<file path="config.mk">
export PLATFORM = asap7
export DESIGN_NAME = alu_exec_unit
export DESIGN_NICKNAME = d
export VERILOG_FILES = /design/src/rtl/alu_exec_unit.sv
export SDC_FILE = /design/constraint.sdc
export NUM_CORES = 1
export LEC_CHECK = 0
export ABC_CLOCK_PERIOD_IN_PS = 430
export BUFFER_PORTS_ARGS = -buffer_cell BUFx2_ASAP7_75t_R
export CORE_MARGIN = 1
export CORE_UTILIZATION = 62
export CORNER = BC
export DETAILED_ROUTE_END_ITERATION = 12
export GPL_TIMING_DRIVEN = 1
export PLACE_DENSITY_LB_ADDON = 0.2
export SYNTH_ARGS = -nofsm -noshare
export SYNTH_HDL_FRONTEND = slang
export SYNTH_SLANG_ARGS = --single-unit
</file>
<file path="constraint.sdc">
# times in ps, capacitances in fF
create_clock -name CLK -period 430 [get_ports CLK]
set_input_delay 129 -clock CLK [delete_from_list [all_inputs] [get_ports CLK]]
set_output_delay 129 -clock CLK [all_outputs]
set_load 1 [all_outputs]
</file>
<file path="src/rtl/alu_exec_unit.sv">
// Issue/writeback sequencer around an external 8-bit combinational alu.
// Three-cycle IDLE -> EXEC -> WB loop with a 4x8 register file and flags.
module alu_exec_unit #(
  parameter logic [7:0] REG_INIT   = 8'h00,
  parameter logic [3:0] FLAGS_INIT = 4'b0000
) (
  input  logic        CLK,
  input  logic        RST_N,
  input  logic [15:0] INSTR,
  input  logic        INSTR_VALID,
  output logic        INSTR_READY,
  output logic [7:0]  ALU_A,
  output logic [7:0]  ALU_B,
  output logic [2:0]  ALU_OP,
  input  logic [7:0]  ALU_Y,
  input  logic        ALU_C,
  input  logic        ALU_V,
  input  logic        ALU_N,
  input  logic        ALU_Z,
  input  logic        HOST_WE,
  input  logic [1:0]  HOST_ADDR,
  input  logic [7:0]  HOST_WDATA,
  output logic [7:0]  HOST_RDATA,
  output logic [3:0]  FLAGS,
  output logic        BUSY,
  output logic        DONE
);

  typedef enum logic [1:0] {
    IDLE = 2'd0,
    EXEC = 2'd1,
    WB   = 2'd2
  } state_e;

  state_e          state_q, state_d;
  logic [3:0][7:0] rf_q, rf_d;
  logic [3:0]      flags_q, flags_d;
  logic [7:0]      a_q, a_d;
  logic [7:0]      b_q, b_d;
  logic [2:0]      op_q, op_d;
  logic [1:0]      rd_q, rd_d;

  logic [2:0] i_op;
  logic [1:0] i_rd;
  logic [1:0] i_rs;
  logic       i_sel;
  logic [7:0] i_imm;

  assign i_op  = INSTR[15:13];
  assign i_rd  = INSTR[12:11];
  assign i_rs  = INSTR[10:9];
  assign i_sel = INSTR[8];
  assign i_imm = INSTR[7:0];

  always_comb begin
    state_d = state_q;
    rf_d    = rf_q;
    flags_d = flags_q;
    a_d     = a_q;
    b_d     = b_q;
    op_d    = op_q;
    rd_d    = rd_q;

    // host write first so a same-index writeback overrides it
    if (HOST_WE) rf_d[HOST_ADDR] = HOST_WDATA;

    unique case (state_q)
      IDLE: begin
        if (INSTR_VALID) begin
          rd_d    = i_rd;
          a_d     = rf_q[i_rd];
          b_d     = i_sel ? i_imm : rf_q[i_rs];
          op_d    = i_op;
          state_d = EXEC;
        end
      end
      EXEC: begin
        rf_d[rd_q] = ALU_Y;
        flags_d    = {ALU_C, ALU_V, ALU_N, ALU_Z};
        state_d    = WB;
      end
      WB:      state_d = IDLE;
      default: state_d = IDLE;
    endcase
  end

  always_ff @(posedge CLK or negedge RST_N) begin
    if (!RST_N) begin
      state_q <= IDLE;
      rf_q    <= {4{REG_INIT}};
      flags_q <= FLAGS_INIT;
      a_q     <= 8'h00;
      b_q     <= 8'h00;
      op_q    <= 3'b000;
      rd_q    <= 2'd0;
    end else begin
      state_q <= state_d;
      rf_q    <= rf_d;
      flags_q <= flags_d;
      a_q     <= a_d;
      b_q     <= b_d;
      op_q    <= op_d;
      rd_q    <= rd_d;
    end
  end

  assign INSTR_READY = (state_q == IDLE);
  assign BUSY        = (state_q != IDLE);
  assign DONE        = (state_q == WB);
  assign ALU_A       = a_q;
  assign ALU_B       = b_q;
  assign ALU_OP      = op_q;
  assign FLAGS       = flags_q;
  assign HOST_RDATA  = rf_q[HOST_ADDR];

endmodule

</file>
==> impl_results.md, run 1 <==
* Status: finished, final reports clean
* Tmin final at 391 ps
* Worst Skew at 5.07 ps
* Worst slew pin tran at 199 ps
* Worst Hold Class: register to register
* Core Rows at 35
* DRT Pass-1 Iters at 4
* Hpwl dp at 938 um
* Drt wl/cell at 2.04 um
* Synth warn at 1
* CP Capture Type: output pin
* Final setup vio count at 0
* Crit path cell chain: BUFx2 > NAND2x1 > OA211x2 > AO21x1 > BUFx2
* Register area share after synthesis at 0.395
* Initial DRC count at 198
* Vias in the first global route at 4160
* Post-cts repair resize count at 0
* Die extent in y at 11.6 um
* LEAKAGE at 30.4 nW
* CP Buf/Inv Count at 2
* Relative slew slack at 0.378
* Max Cap Violations at 0
* Number of port buffers at 75
* Top-Level Pins at 76
* Routed WL at 1270 um
* Clock Latency Late Sink at 46 ps
* Tot GR Track Use at 0.116
* Worst setup margin at 38.9 ps
* ANT nets after route at 0
* Slowest-stage cell, CP: BUFx2
* Avg Inst Size Synth at 0.130 sq um
* Die Wd at 11.6 um
* Final clock period utilization by the worst path at 0.910
* Starting utilization of the core area at 0.631
* Ratio of cells with drive above 1 in the final layout at 0.372
* Sink Count at 59
* Synthesized flop and latch total at 59
* Inserted Clock Buffers at 9
* Max FO, Critical Path at 37
* Core area at 89.8 sq um
* Fmax at 2.56 GHz
* Most numerous cell on the critical path: BUFx2
* Multi-input gate area at 28.4 sq um
* RSZ-0062 raised after global routing: false
* Overall power at 898 uW
* CP required at 301 ps
* GRT overflow at 0
* Critical Path AT at 262 ps
* CP delay by family, top: buffers and inverters
* Setup TNS after final layout at 0 ps
* TritonCTS clock tree: done
* Routed vias at 4684
* Final hold vios at 0
* Layout Cell Area excl Fill at 65.5 sq um
* Worst IR drop on VDD at 3.79 mV
* Clk buf depth at 2
* Max-slew violations at 0
* Pre-CTS WS at 42.1 ps
* Synth Cell Area at 56.7 sq um
* Global-route wire length before repair at 2040 um
* Area grow syn2layout at 15.6%
* Library cells used by synthesis at 22
* Post-DP Area at 64.0 sq um
* Setup bufs post-CTS at 0
* Crit Path Category: input pin to output pin
* Die area at 134 sq um
* Cells after Synth at 435
* Worst path max stage delay at 51 ps
* Startpoint Class: input pin
* Register area at 22.4 sq um
* Hold buffers post-CTS at 0
* Final RePlAce weighted congestion at 0.561
* # fillers at 478
* Root Driver: BUFx2
* N_diodes at 0
* Drc violations at 0
* Largest net degree at the start of global routing at 60
* PwrDens at 13700 nW/um^2
* Vias/cell at 7.51
* Clock H-tree levels at 3
* Clock transition at path regs at 24 ps
* Fin nets at 591
[worst min-delay path: stages (launching register included)]
cell and delay [ps]:
DFFASRHQNx1 41, INVx1 7, AO21x1 15
[metal layers]
metal	up-vias	part of all wire	global-route usage	wire length, um
M1	1704	-	-	-
M2	2475	0.32	0.281	406
M3	459	0.47	0.222	601
M4	46	0.17	0.0386	218
M5	0	0.035	0.0302	45
M6	0	0	0	0
M7	-	0	0	0
[power by group]
| part | internal (mW) | leakage [nW] | switching (mW) | total [mW] |
|---|---|---|---|---|
| clock network | 0.0687 | 1.10 | 0.0796 | 0.148 |
| registers | 0.297 | 6.99 | 0.0623 | 0.359 |
| logic | 0.215 | 22.3 | 0.175 | 0.391 |
| total | 0.581 | 30.4 | 0.317 | 0.898 |
[cells in the mapped netlist (all sizes together)]
| library cell | count | area share |
|---|---|---|
| BUF | 32 | 0.051 |
| AND4 | 16 | 0.029 |
| AND2 | 9 | 0.015 |
| DFFASRHQN | 59 | 0.39 |
| OR4 | 10 | 0.018 |
| TIEHI | 1 | 0.00077 |
| OR3 | 18 | 0.028 |
| AND3 | 3 | 0.0046 |
| AOI21 | 8 | 0.016 |
| AO221 | 23 | 0.059 |
| NOR2 | 7 | 0.011 |
| OA211 | 56 | 0.12 |
| INV | 68 | 0.053 |
| AO21 | 20 | 0.031 |
| OA21 | 46 | 0.083 |
| NAND2 | 59 | 0.091 |
[state kept, by name (all words and copies together), names as in the netlist]
signal	cells
rf_q	32
ALU_A	8
ALU_B	8
FLAGS	4
ALU_OP	3
rd_q	2
state_q	2
[cell families (layout without fill, tap and decap cells)]
kind of cell           Yosys count  in the layout  synth area share
AND/OR/NAND/NOR                122            122             0.196
AO/OA/AOI/OAI                  153            153             0.305
flip-flops                      59             59             0.395
other                            1             59          0.000772
buffers and inverters          100            161             0.104
[stage by stage]
step,util,std cells,hold slack [ps]
floorplan,-,493,48.8
global placement,0.713,608,47.6
detailed placement,0.713,608,47.7
CTS,0.729,624,48.5
global route,0.729,624,50.3
finish,0.729,624,48.1
[final timing paths]
| path | slack [ps] | startpoint | cells past startpoint | to |
|---|---|---|---|---|
| min reg2reg | 48 | ALU_OP[2] | 2 | ALU_OP[2] |
| max | 39 | HOST_ADDR[0] | 5 | HOST_RDATA[3] |
| min in group asynchronous | 120 | RST_N | 1 | ALU_OP[1] |
| min | 48 | ALU_OP[2] | 2 | ALU_OP[2] |
| max in group asynchronous | 270 | RST_N | 1 | rf_q[21] |
| max reg2reg | 195 | state_q[0] | 6 | rd_q[1] |
[area by class of cell]
cell class,instances,area share
sequential,59,0.341
tap,70,0.0312
clock inverter,3,0.00356
timing repair buffer,77,0.0861
inverter,68,0.0458
clock buffer,13,0.0194
multi-input combinational,275,0.433
tie,59,0.0394
[cells in the final DEF (no fill, tap or decap)]
master,n
OA21x2,46
BUFx2,86
BUFx12,2
INVx1,66
INVx4,1
DFFASRHQNx1,59
INVx2,2
TIEHIx1,59
INVx3,2
NAND2x1,59
BUFx3,2
OA211x2,56
AO21x1,20
AND2x2,8
AOI21x1,8
OR3x1,18
OR4x1,10
AND3x1,3
AND2x4,1
AO221x1,23
NOR2x1,7
AND4x1,16
(Power assumes the default switching activity.)
==> run 2: changes to the inputs <==
--- a/config.mk
+++ b/config.mk
@@ -7,7 +7,7 @@
 export LEC_CHECK = 0
 export ABC_CLOCK_PERIOD_IN_PS = 430
 export BUFFER_PORTS_ARGS = -buffer_cell BUFx2_ASAP7_75t_R
-export CORE_MARGIN = 1
+export CORE_MARGIN = 1.2
 export CORE_UTILIZATION = 62
 export CORNER = BC
 export DETAILED_ROUTE_END_ITERATION = 12
@@ -16,3 +16,4 @@
 export SYNTH_ARGS = -nofsm -noshare
 export SYNTH_HDL_FRONTEND = slang
 export SYNTH_SLANG_ARGS = --single-unit
+export TNS_END_PERCENT = 50
==> run 2 against run 1 <==
Wire length grew 0.79%; flip-flop and latch count is the same; hold slack gained 0.15 ps; final area grew 0.49%; global-route usage shrank 0.62 points; clock skew shrank 1.1 ps; via count is essentially flat; worst setup slack gained 2.1 ps; register-to-register slack gained 5 ps; critical path depth is the same; critical path type unchanged.
==> impl_results.md, run 2 (synthesis gave the netlist of run 1 again) <==
* Max layer used: M5
* Status: finished, final reports clean
* Top reg by flops: rf_q
* LEAKAGE at 30.8 nW
* Final clock period utilization by the worst path at 0.905
* Internal at 608 uW
* CP Capture Type: output pin
* Critical Path AT at 260 ps
* Final RePlAce weighted congestion at 0.574
* Routed M2 length at 423 um
* Initial DRC count at 146
* CP required at 301 ps
* M3 WL at 609 um
* Max-slew violations at 0
* Root Driver: BUFx2
* DRT Pass-1 Iters at 4
* Routed WL at 1280 um
* Register area at 22.4 sq um
* N_diodes at 0
* Vias in the first global route at 4130
* Placed instance count at 608
* Post-cts repair resize count at 0
* Max FO, Critical Path at 33
* Crit Path Category: input pin to output pin
* PwrDens at 14000 nW/um^2
* Vias/cell at 7.53
* Relative slew slack at 0.356
* Die area at 143 sq um
* # fillers at 469
* Seq pwr share at 0.390
* Worst slew pin tran at 206 ps
* Core Rows at 34
* Max reg flops at 32
* Starting utilization of the core area at 0.649
* Ratio of cells with drive above 1 in the final layout at 0.372
* Fmax at 2.57 GHz
* Global-route wire length before repair at 2000 um
* Hpwl dp at 964 um
* Tot GR Track Use at 0.110
* Comb power frac at 0.425
* Area grow syn2layout at 16.2%
* Worst Hold Class: register to register
* Tmin final at 389 ps
* Clk buf depth at 2
* Post-DP Area at 64.1 sq um
* Fin nets at 593
* Die extent in y at 12.0 um
* Setup TNS after final layout at 0 ps
* Setup bufs post-CTS at 0
* RSZ-0062 raised after global routing: false
* Commonest non-fill, non-tap cells in the layout: BUFx2 (84), INVx1 (66), DFFASRHQNx1 (59), TIEHIx1 (59), NAND2x1 (59)
* Clock transition at path regs at 23 ps
* Final setup vio count at 0
* Drt wl/cell at 2.06 um
* TritonCTS clock tree: done
* Clock network power share at 0.184
* Hold_ws at 48.3 ps
* Largest net degree at the start of global routing at 60
* Clock H-tree levels at 3
* Sink Count at 59
* Layout Cell Area excl Fill at 65.8 sq um
* Number of port buffers at 75
* Drc violations at 0
* Multi-input gate area at 28.4 sq um
* Net Sw Frac at 0.339
* Core area at 87.2 sq um
* Max Cap Violations at 0
* Top-Level Pins at 76
* Clock Latency Late Sink at 45 ps
* Worst Skew at 3.94 ps
* M4 routed WL at 200 um
* GRT overflow at 0
* Most common cell after layout, fill and taps aside: BUFx2
* Post-layout util at 0.755
* Hold buffers post-CTS at 0
* Switching power at 312 uW
* ANT nets after route at 0
* Routed vias at 4686
* Worst IR drop on VDD at 3.79 mV
* Inserted Clock Buffers at 9
* Final hold vios at 0
* Startpoint Class: input pin
* Die Wd at 12.0 um
* Post-Layout Cell Count at 622
-- run 2: power groups by stage --
stage	clock, mW	combinational (mW)	sequential, mW
floorplan	0	0.315	0.350
global placement	0	0.383	0.363
detailed placement	0	0.389	0.364
CTS	0.169	0.390	0.358
global route	0.176	0.409	0.362
finish	0.170	0.391	0.359
-- run 2: stage by stage --
step / total power, mW / setup WS, ps
finish: 0.920 / 41.0
global route: 0.948 / 38.9
CTS: 0.916 / 45.2
detailed placement: 0.753 / 45.4
global placement: 0.745 / 49.9
floorplan: 0.665 / 77.8
-- run 2: critical path, cell delays in order --
cell     delay [ps]
BUFx2            44
NAND2x1          12
OA211x2          30
AO21x1           17
BUFx2            14
-- run 2: final timing paths --
path,depth (start not counted),slack (ps),start,end
setup / recovery,5,41,HOST_ADDR[0],HOST_RDATA[3]
hold / removal,2,48,ALU_OP[1],ALU_OP[1]
setup reg to reg,6,200,state_q[0],ALU_OP[0]
hold reg to reg,2,48,ALU_OP[1],ALU_OP[1]
max in group asynchronous,1,270,RST_N,rf_q[21]
min in group asynchronous,1,113,RST_N,rf_q[25]
-- run 2: cell type report --
class,instances,area share
Multi-Input combinational cell,275,0.431
Sequential cell,59,0.340
Clock buffer,14,0.0259
Tap cell,68,0.0301
Timing Repair Buffer,79,0.0884
Tie cell,59,0.0392
Inverter,68,0.0456
-- run 2: per-layer routing --
metal	GRT usage	up-vias
M1	-	1706
M2	0.260	2485
M3	0.218	442
M4	0.0295	53
M5	0.0298	0
M6	0	0
M7	0	-
==> run 3: changes to the inputs <==
--- a/config.mk
+++ b/config.mk
@@ -7,9 +7,11 @@
 export LEC_CHECK = 0
 export ABC_CLOCK_PERIOD_IN_PS = 430
 export BUFFER_PORTS_ARGS = -buffer_cell BUFx2_ASAP7_75t_R
+export CORE_ASPECT_RATIO = 1.2
 export CORE_MARGIN = 1.2
-export CORE_UTILIZATION = 62
+export CORE_UTILIZATION = 63
 export CORNER = BC
+export CTS_BUF_LIST = BUFx4_ASAP7_75t_R BUFx8_ASAP7_75t_R
 export DETAILED_ROUTE_END_ITERATION = 12
 export GPL_TIMING_DRIVEN = 1
 export PLACE_DENSITY_LB_ADDON = 0.2
==> run 3 against run 2 <==
Combinational power hardly changed; final area is 0.49% higher; largest power group unchanged; power is 0.61% higher.
==> impl_results.md, run 3 (synthesis gave the netlist of run 1 again) <==
* Status: finished, final reports clean
* Max-slew violations at 0
* GRT overflow at 0
* Clk buf depth at 2
* Number of port buffers at 75
* Die Wd at 11.1 um
* Layout Cell Area excl Fill at 66.1 sq um
* ANT nets after route at 0
* Core area at 85.8 sq um
* Fin nets at 593
* Worst Hold Class: register to register
* Register area at 22.4 sq um
* Vias/cell at 7.43
* N_diodes at 0
* Vias in the first global route at 4163
* Max FO, Critical Path at 33
* Inserted Clock Buffers at 9
* Top-Level Pins at 76
* Most common cell after layout, fill and taps aside: BUFx2
* Core Rows at 37
* Root Driver: BUFx4
* Relative slew slack at 0.330
* # fillers at 457
* CP Capture Type: output pin
* Routed vias at 4678
* Die extent in y at 12.8 um
* Global-route wire length before repair at 2050 um
* Placed instance count at 614
* Hold buffers post-CTS at 0
* Final setup vio count at 0
* Starting utilization of the core area at 0.661
* Clock transition at path regs at 15 ps
* RSZ-0062 raised after global routing: false
* Hold_ws at 48.1 ps
* TritonCTS clock tree: done
* Drc violations at 0
* Commonest non-fill, non-tap cells in the layout: BUFx2 (75), INVx1 (66), DFFASRHQNx1 (59), TIEHIx1 (59), NAND2x1 (59)
* Multi-input gate area at 28.4 sq um
* Initial DRC count at 188
* Ratio of cells with drive above 1 in the final layout at 0.374
* Setup bufs post-CTS at 0
* Post-Layout Cell Count at 630
* Worst setup margin at 44.7 ps
* Drt wl/cell at 2.05 um
* Largest net degree at the start of global routing at 60
* Sink Count at 59
* Setup TNS after final layout at 0 ps
* Final clock period utilization by the worst path at 0.896
* Pre-CTS WS at 47.3 ps
* CP required at 301 ps
* Clock Latency Late Sink at 46 ps
* Post-DP Area at 64.3 sq um
* Clock H-tree levels at 3
* Die area at 141 sq um
* Area grow syn2layout at 16.8%
* Worst slew pin tran at 214 ps
* LEAKAGE at 30.9 nW
* Max Cap Violations at 0
* Final hold vios at 0
* Tot GR Track Use at 0.113
* Max reg flops at 32
* Crit Path Category: input pin to output pin
* Worst Skew at 2.73 ps
* Fmax at 2.60 GHz
* Startpoint Class: input pin
* Critical Path AT at 256 ps
* Tmin final at 385 ps
* Top reg by flops: rf_q
* DRT Pass-1 Iters at 4
* Hpwl dp at 966 um
* Routed WL at 1290 um
* Worst IR drop on VDD at 3.91 mV
* PwrDens at 14000 nW/um^2
* Post-cts repair resize count at 0
* Final RePlAce weighted congestion at 0.580
==> run 3: cell types whose count changed in the layout (fill, tap and decap cells not counted), sizes merged <==
cell	delta
BUF	-1
INV	+3
==> run 3: final cells by class <==
| class | count | area share |
|---|---|---|
| inverter | 68 | 0.0454 |
| clock inverter | 3 | 0.00353 |
| tie | 59 | 0.0390 |
| sequential | 59 | 0.338 |
| timing repair buffer | 79 | 0.0879 |
| multi-input combinational | 275 | 0.429 |
| clock buffer | 13 | 0.0245 |
| tap | 74 | 0.0326 |
==> run 3: path summary, 6_finish.rpt <==
path	cells past startpoint	end	slack (ps)	startpoint
max in group asynchronous	1	rf_q[5]	268	RST_N
setup reg to reg	6	rd_q[1]	201	state_q[1]
hold / removal	2	ALU_OP[2]	48	ALU_OP[2]
hold reg to reg	2	ALU_OP[2]	48	ALU_OP[2]
setup / recovery	5	HOST_RDATA[3]	45	HOST_ADDR[0]
min in group asynchronous	1	ALU_B[5]	110	RST_N
==> run 3: layer usage <==
layer	track usage	wire [um]
M7	0	0
M6	0	0
M4	0.0283	178
M3	0.231	643
M5	0.0345	42
M2	0.259	426
==> run 3: where the power goes <==
part | switching, mW | leakage, nW | total (mW) | internal (mW)
combinational | 0.177 | 22.5 | 0.392 | 0.216
clock | 0.0794 | 1.46 | 0.174 | 0.0949
sequential | 0.0605 | 6.99 | 0.359 | 0.298
==> run 3: worst max-delay path, cell delays in order <==
cell     delay [ps]
BUFx2            47
NAND2x1          10
OA211x2          29
AO21x1           17
BUFx2            14
==> run 3: through the flow <==
step	power [mW]	util
after floorplan	0.665	-
after global placement	0.745	0.750
after detailed placement	0.752	0.750
after CTS	0.922	0.771
after global routing	0.953	0.771
final	0.926	0.771
